$ cat config.mk
export PLATFORM = ihp-sg13g2
export DESIGN_NAME = afe_line_capture_flat
export DESIGN_NICKNAME = d
export VERILOG_FILES = /design/src/rtl/afe_pkg.sv /design/src/rtl/afe_line_capture_if.sv /design/src/rtl/afe_edge_det.sv /design/src/rtl/afe_line_capture.sv /design/src/flat_wrapper.sv
export SDC_FILE = /design/constraint.sdc
export NUM_CORES = 1
export LEC_CHECK = 0
export BUFFER_PORTS_ARGS = -buffer_cell sg13g2_buf_2
export CAP_MARGIN = 20
export CORE_MARGIN = 18
export CORE_UTILIZATION = 55
export CTS_BUF_LIST = sg13g2_buf_4
export CTS_CLUSTER_DIAMETER = 120
export DETAILED_ROUTE_END_ITERATION = 10
export PLACE_DENSITY = 0.87
export SLEW_MARGIN = 20
export SYNTH_ARGS = -nofsm -noshare
export SYNTH_HDL_FRONTEND = slang
export SYNTH_SLANG_ARGS = --single-unit
$ cat constraint.sdc
create_clock -name CLK_100M -period 1.5 [get_ports CLK_100M]
set_input_delay 0.225 -clock CLK_100M [delete_from_list [all_inputs] [get_ports CLK_100M]]
set_output_delay 0.225 -clock CLK_100M [all_outputs]
set_load 0.01 [all_outputs]
$ cat src/rtl/afe_pkg.sv
// afe_pkg: shared controller state encoding, default channel count and sticky error bit indices
package afe_pkg;
  typedef enum logic [2:0] {S_IDLE, S_ARMED, S_SETTLE, S_CONV, S_WAIT_STO} state_e;
  localparam int CH_NUM_DEF  = 64;
  localparam int ERR_W       = 3;
  localparam int ERR_OVF_BIT = 0;
  localparam int ERR_CNT_BIT = 1;
  localparam int ERR_TMO_BIT = 2;
endpackage

$ cat src/rtl/afe_line_capture_if.sv
// afe_line_capture_if: AFE tokens/clock, ADC handshake, pixel stream (PIX_*), LINE_CNT and sticky ERR_* flags; slave = capture block, master = environment
interface afe_line_capture_if;
  logic        AFE_CLK, AFE_STI, AFE_STO;
  logic        ADC_CONV, ADC_VALID;
  logic [15:0] ADC_DATA;
  logic [15:0] PIX_DATA;
  logic [5:0]  PIX_CH;
  logic        PIX_SOL, PIX_EOL, PIX_VALID, PIX_READY;
  logic [15:0] LINE_CNT;
  logic        ERR_OVF, ERR_CNT, ERR_TMO, ERR_CLR;
  modport slave (
    input  AFE_CLK, AFE_STI, AFE_STO, ADC_DATA, ADC_VALID, PIX_READY, ERR_CLR,
    output ADC_CONV, PIX_DATA, PIX_CH, PIX_SOL, PIX_EOL, PIX_VALID, LINE_CNT, ERR_OVF, ERR_CNT, ERR_TMO
  );
  modport master (
    output AFE_CLK, AFE_STI, AFE_STO, ADC_DATA, ADC_VALID, PIX_READY, ERR_CLR,
    input  ADC_CONV, PIX_DATA, PIX_CH, PIX_SOL, PIX_EOL, PIX_VALID, LINE_CNT, ERR_OVF, ERR_CNT, ERR_TMO
  );
endinterface

$ cat src/rtl/afe_edge_det.sv
// afe_edge_det: rising-edge detector (clk, rst in; d in; rise out = d high while its one-cycle copy is low)
module afe_edge_det (
  input  logic clk,
  input  logic rst,
  input  logic d,
  output logic rise
);
  logic d_q;
  always_ff @(posedge clk) d_q <= rst ? 1'b0 : d;
  assign rise = d & ~d_q;
endmodule

$ cat src/rtl/afe_line_capture.sv
// afe_line_capture: AFE line readout controller (CLK_100M, CLK_RST; bus = AFE tokens, ADC conversion handshake, pixel stream, line count, sticky errors)
module afe_line_capture
  import afe_pkg::*;
#(
  parameter int CH_NUM    = CH_NUM_DEF,
  parameter int T_SETTLE  = 20,
  parameter int T_ADC_TMO = 60
) (
  input logic               CLK_100M,
  input logic               CLK_RST,
  afe_line_capture_if.slave bus
);
  localparam int CW = $clog2(CH_NUM + 1);
  localparam int TW = 16;
  state_e            state_q, state_d;
  logic [CW-1:0]     ch_q, ch_d;
  logic [TW-1:0]     tmr_q, tmr_d;
  logic              conv_q, conv_d, pv_q, pv_d, sol_q, sol_d, eol_q, eol_d;
  logic [15:0]       data_q, data_d, line_q, line_d;
  logic [5:0]        pch_q, pch_d;
  logic [ERR_W-1:0]  err_q, err_d, err_set;
  logic              clk_rise, sti_rise, sto_rise, tmo;
  afe_edge_det u_clk (.clk(CLK_100M), .rst(CLK_RST), .d(bus.AFE_CLK), .rise(clk_rise));
  afe_edge_det u_sti (.clk(CLK_100M), .rst(CLK_RST), .d(bus.AFE_STI), .rise(sti_rise));
  afe_edge_det u_sto (.clk(CLK_100M), .rst(CLK_RST), .d(bus.AFE_STO), .rise(sto_rise));
  always_comb begin
    state_d = state_q;
    ch_d    = ch_q;
    tmr_d   = tmr_q + TW'(1);
    conv_d  = 1'b0;
    data_d  = data_q;
    pch_d   = pch_q;
    sol_d   = sol_q;
    eol_d   = eol_q;
    pv_d    = pv_q & ~bus.PIX_READY;
    line_d  = line_q;
    err_set = '0;
    tmo     = tmr_q >= TW'(T_ADC_TMO - 1);
    // a restart token outranks everything else, then an end token
    if (sti_rise) begin
      state_d = S_ARMED;
      ch_d    = '0;
      err_set[ERR_CNT_BIT] = state_q != S_IDLE;
    end else if (sto_rise && state_q != S_IDLE) begin
      state_d = S_IDLE;
      if (state_q == S_WAIT_STO) line_d = line_q + 16'd1;
      else err_set[ERR_CNT_BIT] = 1'b1;
    end else begin
      case (state_q)
        S_ARMED:
          if (clk_rise && ch_q < CW'(CH_NUM)) begin
            state_d = S_SETTLE;
            tmr_d   = TW'(1);
          end
        S_SETTLE: begin
          err_set[ERR_CNT_BIT] = clk_rise;
          if (tmr_q >= TW'(T_SETTLE - 1)) begin
            state_d = S_CONV;
            tmr_d   = '0;
            conv_d  = 1'b1;
          end
        end
        S_CONV: begin
          err_set[ERR_CNT_BIT] = clk_rise;
          if (bus.ADC_VALID) begin
            data_d = bus.ADC_DATA;
            pch_d  = 6'(ch_q);
            sol_d  = ch_q == '0;
            eol_d  = ch_q == CW'(CH_NUM - 1);
            pv_d   = 1'b1;
            err_set[ERR_OVF_BIT] = pv_q & ~bus.PIX_READY;
          end else err_set[ERR_TMO_BIT] = tmo;
          // a timed-out channel is skipped but still consumes its index
          if (bus.ADC_VALID || tmo) begin
            ch_d    = ch_q + CW'(1);
            state_d = ch_q == CW'(CH_NUM - 1) ? S_WAIT_STO : S_ARMED;
          end
        end
        S_WAIT_STO: err_set[ERR_CNT_BIT] = clk_rise;
        default: ;
      endcase
    end
    err_d = (err_q & ~{ERR_W{bus.ERR_CLR}}) | err_set;
  end
  always_ff @(posedge CLK_100M) begin
    if (CLK_RST) begin
      state_q <= S_IDLE;
      ch_q    <= '0;
      tmr_q   <= '0;
      conv_q  <= 1'b0;
      data_q  <= '0;
      pch_q   <= '0;
      sol_q   <= 1'b0;
      eol_q   <= 1'b0;
      pv_q    <= 1'b0;
      line_q  <= '0;
      err_q   <= '0;
    end else begin
      state_q <= state_d;
      ch_q    <= ch_d;
      tmr_q   <= tmr_d;
      conv_q  <= conv_d;
      data_q  <= data_d;
      pch_q   <= pch_d;
      sol_q   <= sol_d;
      eol_q   <= eol_d;
      pv_q    <= pv_d;
      line_q  <= line_d;
      err_q   <= err_d;
    end
  end
  assign bus.ADC_CONV  = conv_q;
  assign bus.PIX_DATA  = data_q;
  assign bus.PIX_CH    = pch_q;
  assign bus.PIX_SOL   = sol_q;
  assign bus.PIX_EOL   = eol_q;
  assign bus.PIX_VALID = pv_q;
  assign bus.LINE_CNT  = line_q;
  assign bus.ERR_OVF   = err_q[ERR_OVF_BIT];
  assign bus.ERR_CNT   = err_q[ERR_CNT_BIT];
  assign bus.ERR_TMO   = err_q[ERR_TMO_BIT];
endmodule

$ cat src/flat_wrapper.sv
// flat-port wrapper written by rule: the top's interface ports become plain ports
module afe_line_capture_flat import afe_pkg::*;
#(
  parameter int CH_NUM    = CH_NUM_DEF,
  parameter int T_SETTLE  = 20,
  parameter int T_ADC_TMO = 60
)
  (CLK_100M, CLK_RST, bus_AFE_CLK, bus_AFE_STI, bus_AFE_STO, bus_ADC_DATA, bus_ADC_VALID, bus_PIX_READY, bus_ERR_CLR, bus_ADC_CONV, bus_PIX_DATA, bus_PIX_CH, bus_PIX_SOL, bus_PIX_EOL, bus_PIX_VALID, bus_LINE_CNT, bus_ERR_OVF, bus_ERR_CNT, bus_ERR_TMO);
  afe_line_capture_if bus_i ();
  input logic CLK_100M;
  input logic CLK_RST;
  input wire logic [$bits(bus_i.AFE_CLK)-1:0] bus_AFE_CLK;
  input wire logic [$bits(bus_i.AFE_STI)-1:0] bus_AFE_STI;
  input wire logic [$bits(bus_i.AFE_STO)-1:0] bus_AFE_STO;
  input wire logic [$bits(bus_i.ADC_DATA)-1:0] bus_ADC_DATA;
  input wire logic [$bits(bus_i.ADC_VALID)-1:0] bus_ADC_VALID;
  input wire logic [$bits(bus_i.PIX_READY)-1:0] bus_PIX_READY;
  input wire logic [$bits(bus_i.ERR_CLR)-1:0] bus_ERR_CLR;
  output wire logic [$bits(bus_i.ADC_CONV)-1:0] bus_ADC_CONV;
  output wire logic [$bits(bus_i.PIX_DATA)-1:0] bus_PIX_DATA;
  output wire logic [$bits(bus_i.PIX_CH)-1:0] bus_PIX_CH;
  output wire logic [$bits(bus_i.PIX_SOL)-1:0] bus_PIX_SOL;
  output wire logic [$bits(bus_i.PIX_EOL)-1:0] bus_PIX_EOL;
  output wire logic [$bits(bus_i.PIX_VALID)-1:0] bus_PIX_VALID;
  output wire logic [$bits(bus_i.LINE_CNT)-1:0] bus_LINE_CNT;
  output wire logic [$bits(bus_i.ERR_OVF)-1:0] bus_ERR_OVF;
  output wire logic [$bits(bus_i.ERR_CNT)-1:0] bus_ERR_CNT;
  output wire logic [$bits(bus_i.ERR_TMO)-1:0] bus_ERR_TMO;
  assign bus_i.AFE_CLK = bus_AFE_CLK;
  assign bus_i.AFE_STI = bus_AFE_STI;
  assign bus_i.AFE_STO = bus_AFE_STO;
  assign bus_i.ADC_DATA = bus_ADC_DATA;
  assign bus_i.ADC_VALID = bus_ADC_VALID;
  assign bus_i.PIX_READY = bus_PIX_READY;
  assign bus_i.ERR_CLR = bus_ERR_CLR;
  assign bus_ADC_CONV = bus_i.ADC_CONV;
  assign bus_PIX_DATA = bus_i.PIX_DATA;
  assign bus_PIX_CH = bus_i.PIX_CH;
  assign bus_PIX_SOL = bus_i.PIX_SOL;
  assign bus_PIX_EOL = bus_i.PIX_EOL;
  assign bus_PIX_VALID = bus_i.PIX_VALID;
  assign bus_LINE_CNT = bus_i.LINE_CNT;
  assign bus_ERR_OVF = bus_i.ERR_OVF;
  assign bus_ERR_CNT = bus_i.ERR_CNT;
  assign bus_ERR_TMO = bus_i.ERR_TMO;
  afe_line_capture #(.CH_NUM(CH_NUM), .T_SETTLE(T_SETTLE), .T_ADC_TMO(T_ADC_TMO)) u_core (.CLK_100M(CLK_100M), .CLK_RST(CLK_RST), .bus(bus_i));
endmodule
# == Word-level counts from Yosys, hierarchy flattened ==
# Cells that the tools add are included.
# totals
out_inout_bits,45
reg_bits,74
wordCells,91
# op_classes
n_bitwise,14
reduce_logical,16
n_eq_ne,11
n_lt_le_gt_ge,3
muxes,29
n_addsub,3
# op_table
operator,n
$mux 16,4
$add 16x1->16 const B,2
$pmux 16 s2,1
$mux 1,19
$ge 16x5->1 const B,1
$ge 16x6->1 const B,1
$mux 3,4
$ne 4x1->1 const B,3
$reduce_and 4->1,3
$pmux 3 s3,1
$add 7x1->7 const B,1
$eq 7x6->1 const B,1
$logic_not 7->1,1
$lt 7x7->1 const B,1
$not 1->1,7
$eq 3x2->1 const B,2
$ne 2x1->1 const B,3
$reduce_and 3->1,2
$reduce_bool 3->1,2
$reduce_or 3->1,2
$reduce_bool 5->1,1
$and 1x1->1,4
$reduce_or 4->1,1
$and 3x3->3,1
7 further kinds,8

# == Depth between registers and ports, before layout ==
# depth
word_depth,7
mapped_depth,7

# == By module ==
# A second synthesis with hierarchy kept.
# unflattened
cells_unflattened,389
area_unflattened_um2,6624.4
# modules_own_cells
module,area_per_inst_um2,seq_area_each_um2,instances,cells_each
afe_line_capture,6379.4,3478.2,1,377
afe_edge_det,81.6,49.0,3,4

# == Worst setup path after synthesis ==
# Ideal clock, no wire load.
# synth_path
path_type,register to register
startpoint,"register u_core.line_q[4], in the netlist u_core.bus.LINE_CNT[4]"
endpoint,"register u_core.line_q[14], in the netlist u_core.bus.LINE_CNT[14]"
period_less_slack_ps,1196
arrival_time_ps,1070
required_time_ps,1374
setup_time_ps,126
stages_incl_launch_ff,6
slack_ps,304
n_path_buf,0
path_cell_list,dfrbpq_1 > and4_1 > nand4_1 > nor4_2 > a21o_1 > a21oi_1
# synth_between
elab_chain_cells,1
# synth_rtl
element,line,rtl
from (decl),afe_line_capture.sv:19,"logic [15:0] data_q, data_d, line_q, line_d;"
from (signal assigned),afe_line_capture.sv:108,line_q <= line_d;
$add 16x1->16,afe_line_capture.sv:46,if (state_q == S_WAIT_STO) line_d = line_q + 16'd1;
# No other way between the ends.
# A chain may end at the register's enable or synchronous reset.

# == Worst setup path after layout ==
# layout_path
startpoint,register u_core.tmr_q[10]
endpoint,register u_core.ch_q[4]
# layout_between
elab_chain_cells,3
# layout_rtl
element,line,rtl
from (decl),afe_line_capture.sv:17,"logic [TW-1:0] tmr_q, tmr_d;"
from (signal assigned),afe_line_capture.sv:101,tmr_q <= tmr_d;
$ge 16x6->1,afe_line_capture.sv:38,tmo = tmr_q >= TW'(T_ADC_TMO - 1);
$logic_or 1x1->1,afe_line_capture.sv:74,if (bus.ADC_VALID || tmo) begin
$reduce_and 3->1 (no line),n/a,
to (signal assigned),afe_line_capture.sv:100,ch_q <= ch_d;
to (decl),afe_line_capture.sv:16,"logic [CW-1:0] ch_q, ch_d;"
# No other way between the ends.

==> flow_summary.ini <==
[worst_hold_path]
min_path_type = in2reg
min-delay-start = bus_AFE_CLK

[power_and_ir_drop]
leakage_nw = 274
max-vdd-ir-drop_mv = 5.04
power_density_mw_per_mm2 = 446

[die]
tap_cells = 0
rows = 29
ios = 69
die_w_um = 147
core_mm2 = 0.0121
dieArea_mm2 = 0.0216
fp.dieH_um = 147
start_util = 0.558

[setup_path]
r2r-start = u_core.tmr_q[10]$_SDFF_PP0_
start_kind = flip-flop
path_cells = nor4_1, nand3_1, o21ai_1, buf_1, o21ai_1, a21oi_1
cp_max_fo = 8
cp.arrival_ns = 1.47
critPathLaunch = u_core.tmr_q[10]$_SDFF_PP0_
critPathBufInv = 1
cpLargestDelayFamily = compound AO/OA/AOI/OAI gates
slowest_delay_ns = 0.25
path_common_cell = o21ai_1
cp_slowest_cell = o21ai_1
crit_required_ns = 1.65
critPathCaptureType = flip-flop
criticalPathCategory = reg2reg

[placed_design]
hpwl_mm = 9.59
place_ws_ns = 0.0964
port_buffers = 68
dp.cells = 549
place_area_mm2 = 0.00791
gp_congestion = 0.487

[global_routing]
use_metal3 = 0.123
metal4_usage = 0.000648
antenna_found_initial = 0
grt_pass1_wl_mm = 19.7
grt_max_degree = 17
globalRouteTotalUtil = 0.0802
top_usage_layer = Metal2
grt_use_metal2 = 0.207
overflow = 0
grt_pass1_vias = 3247

[cts]
cts_inserted_buffers = 17
clk_path_buf_depth = 2
cts_tree = done
clk_pin_slew_ns = 0.04
cts_resized = 0
ctsHoldBuffers = 0
clock_latency_ns = 0.28
htreeDepth = 4
post-cts-setup-buffer-count = 0
cts_sinks = 74
cts-root-buf = buf_4

[yosys]
ys_warn_count = 1
synth_cell_types = 32
yosysSeqAreaShare = 0.537
synth_area_mm2 = 0.00676
yosys_most_used_dff = dfrbpq_1
syn_inst = 396
ys_ff_latch = 74
avgSynthCellArea_um2 = 17.1

[sta]
slew_violations = 0
setup_slack_ns = 0.179
rsz0062_at_grt = false
fin_skew_ns = 0.00543
drv_fanout = 1
period_needed_ns = 1.32
setup_viol = 0
fin_tns_setup_ns = 0
max_slew_margin = 0.884
tightest_slew_ns = 0.292
fin_crit_sh = 0.880
fmax_mhz = 757
hold_viol = 0

[finish]
n_antenna_cell = 0
layout-drive-gt1-share = 0.175
areaGrowthSynthToFinish_pct = 21.7
layout.nets = 596
layout.cells.non_filler = 576
final_cell_mix = dfrbpq_1 (74), tiehi (74), buf_2 (71)
stdcell_area_mm2 = 0.00822
final_core_util = 0.679

[routing]
wl_per_cell_um = 21.1
ant_nets = 0
route.detailed.drc = 0
wl_mm = 12.1
num_vias = 3126
vias_per_cell = 5.43
drt_iter0_drc = 136
drt-pass1-iter-count = 4

[status]
violations = fanout limit
status = finished with violations

[run]
cap_violations = 0
==> cell families after synthesis <==
family                 count (synthesis)  share of synthesized area
AO/OA/AOI/OAI                         65                     0.0894
buffers and inverters                 33                     0.0459
XOR/XNOR                              30                     0.0645
AND/OR/NAND/NOR                      193                      0.262
other                                  1                    0.00107
flip-flops                            74                      0.537
==> cell type report <==
type | instances | area (um2)
clock inverter | 6 | 32.7
timing repair buffer | 103 | 893
fill | 615 | 3880
clock buffer | 17 | 247
sequential | 74 | 3630
inverter | 14 | 76.2
multi-input combinational | 288 | 2810
tie | 74 | 537
==> metal layers <==
metal   part of all wire  vias to the layer above  wire length (um)
Metal5            0.0019                        -                23
Metal4             0.039                        2               479
Metal3              0.43                       94              5190
Metal2              0.53                     1346              6450
Metal1                 -                     1684                 -
==> flip-flops by register name, indices dropped and copies added (netlist names), 3 cells and up <==
signal / cells
u_core.bus.LINE_CNT: 16
u_core.bus.PIX_CH: 6
u_core.bus.PIX_DATA: 16
u_core.ch_q: 7
u_core.err_q: 3
u_core.state_q: 3
u_core.tmr_q: 16
==> power by group <==
| part | internal (W) | switching (W) |
|---|---|---|
| clock | 0.000424 | 0.000439 |
| combinational | 0.0000403 | 0.0000757 |
| sequential | 0.00268 | 0.00000907 |
==> stage by stage <==
step / hold slack (ns) / total power [W]
6_report: 0.0981 / 0.00367
5_1_grt: 0.0612 / 0.00379
4_1_cts: 0.0844 / 0.00368
3_5_place_dp: 0.290 / 0.00283
3_3_place_gp: 0.286 / 0.00283
2_1_floorplan: 0.299 / 0.00279
==> cell usage after synthesis, drive strengths merged, types with 2 or more instances <==
library cell	count	area share
nor4	14	0.035
buf	19	0.035
or4	4	0.0086
xor2	7	0.015
nand4	8	0.013
or2	3	0.0040
o21ai	19	0.026
nand2b	13	0.018
xnor2	23	0.049
nor2	43	0.047
and4	2	0.0043
nor3	18	0.025
nand2	62	0.067
a221oi	2	0.0043
nor2b	6	0.0086
nand3b	3	0.0056
dfrbpq	74	0.54
inv	14	0.011
a21oi	43	0.058
or3	5	0.0094
nand3	11	0.015
==> final timing paths <==
kind                                         end  slack [ns]  cells after the start
min                  u_core.u_clk.d_q$_SDFF_PP0_         0.1                      2
min reg2reg  u_core.bus.PIX_DATA[1]$_SDFFE_PP0P_        0.30                      2
max reg2reg          u_core.ch_q[4]$_SDFFE_PP0P_        0.18                      6
max                  u_core.ch_q[4]$_SDFFE_PP0P_        0.18                      6
No activity file was read; power rests on OpenSTA's default activity.
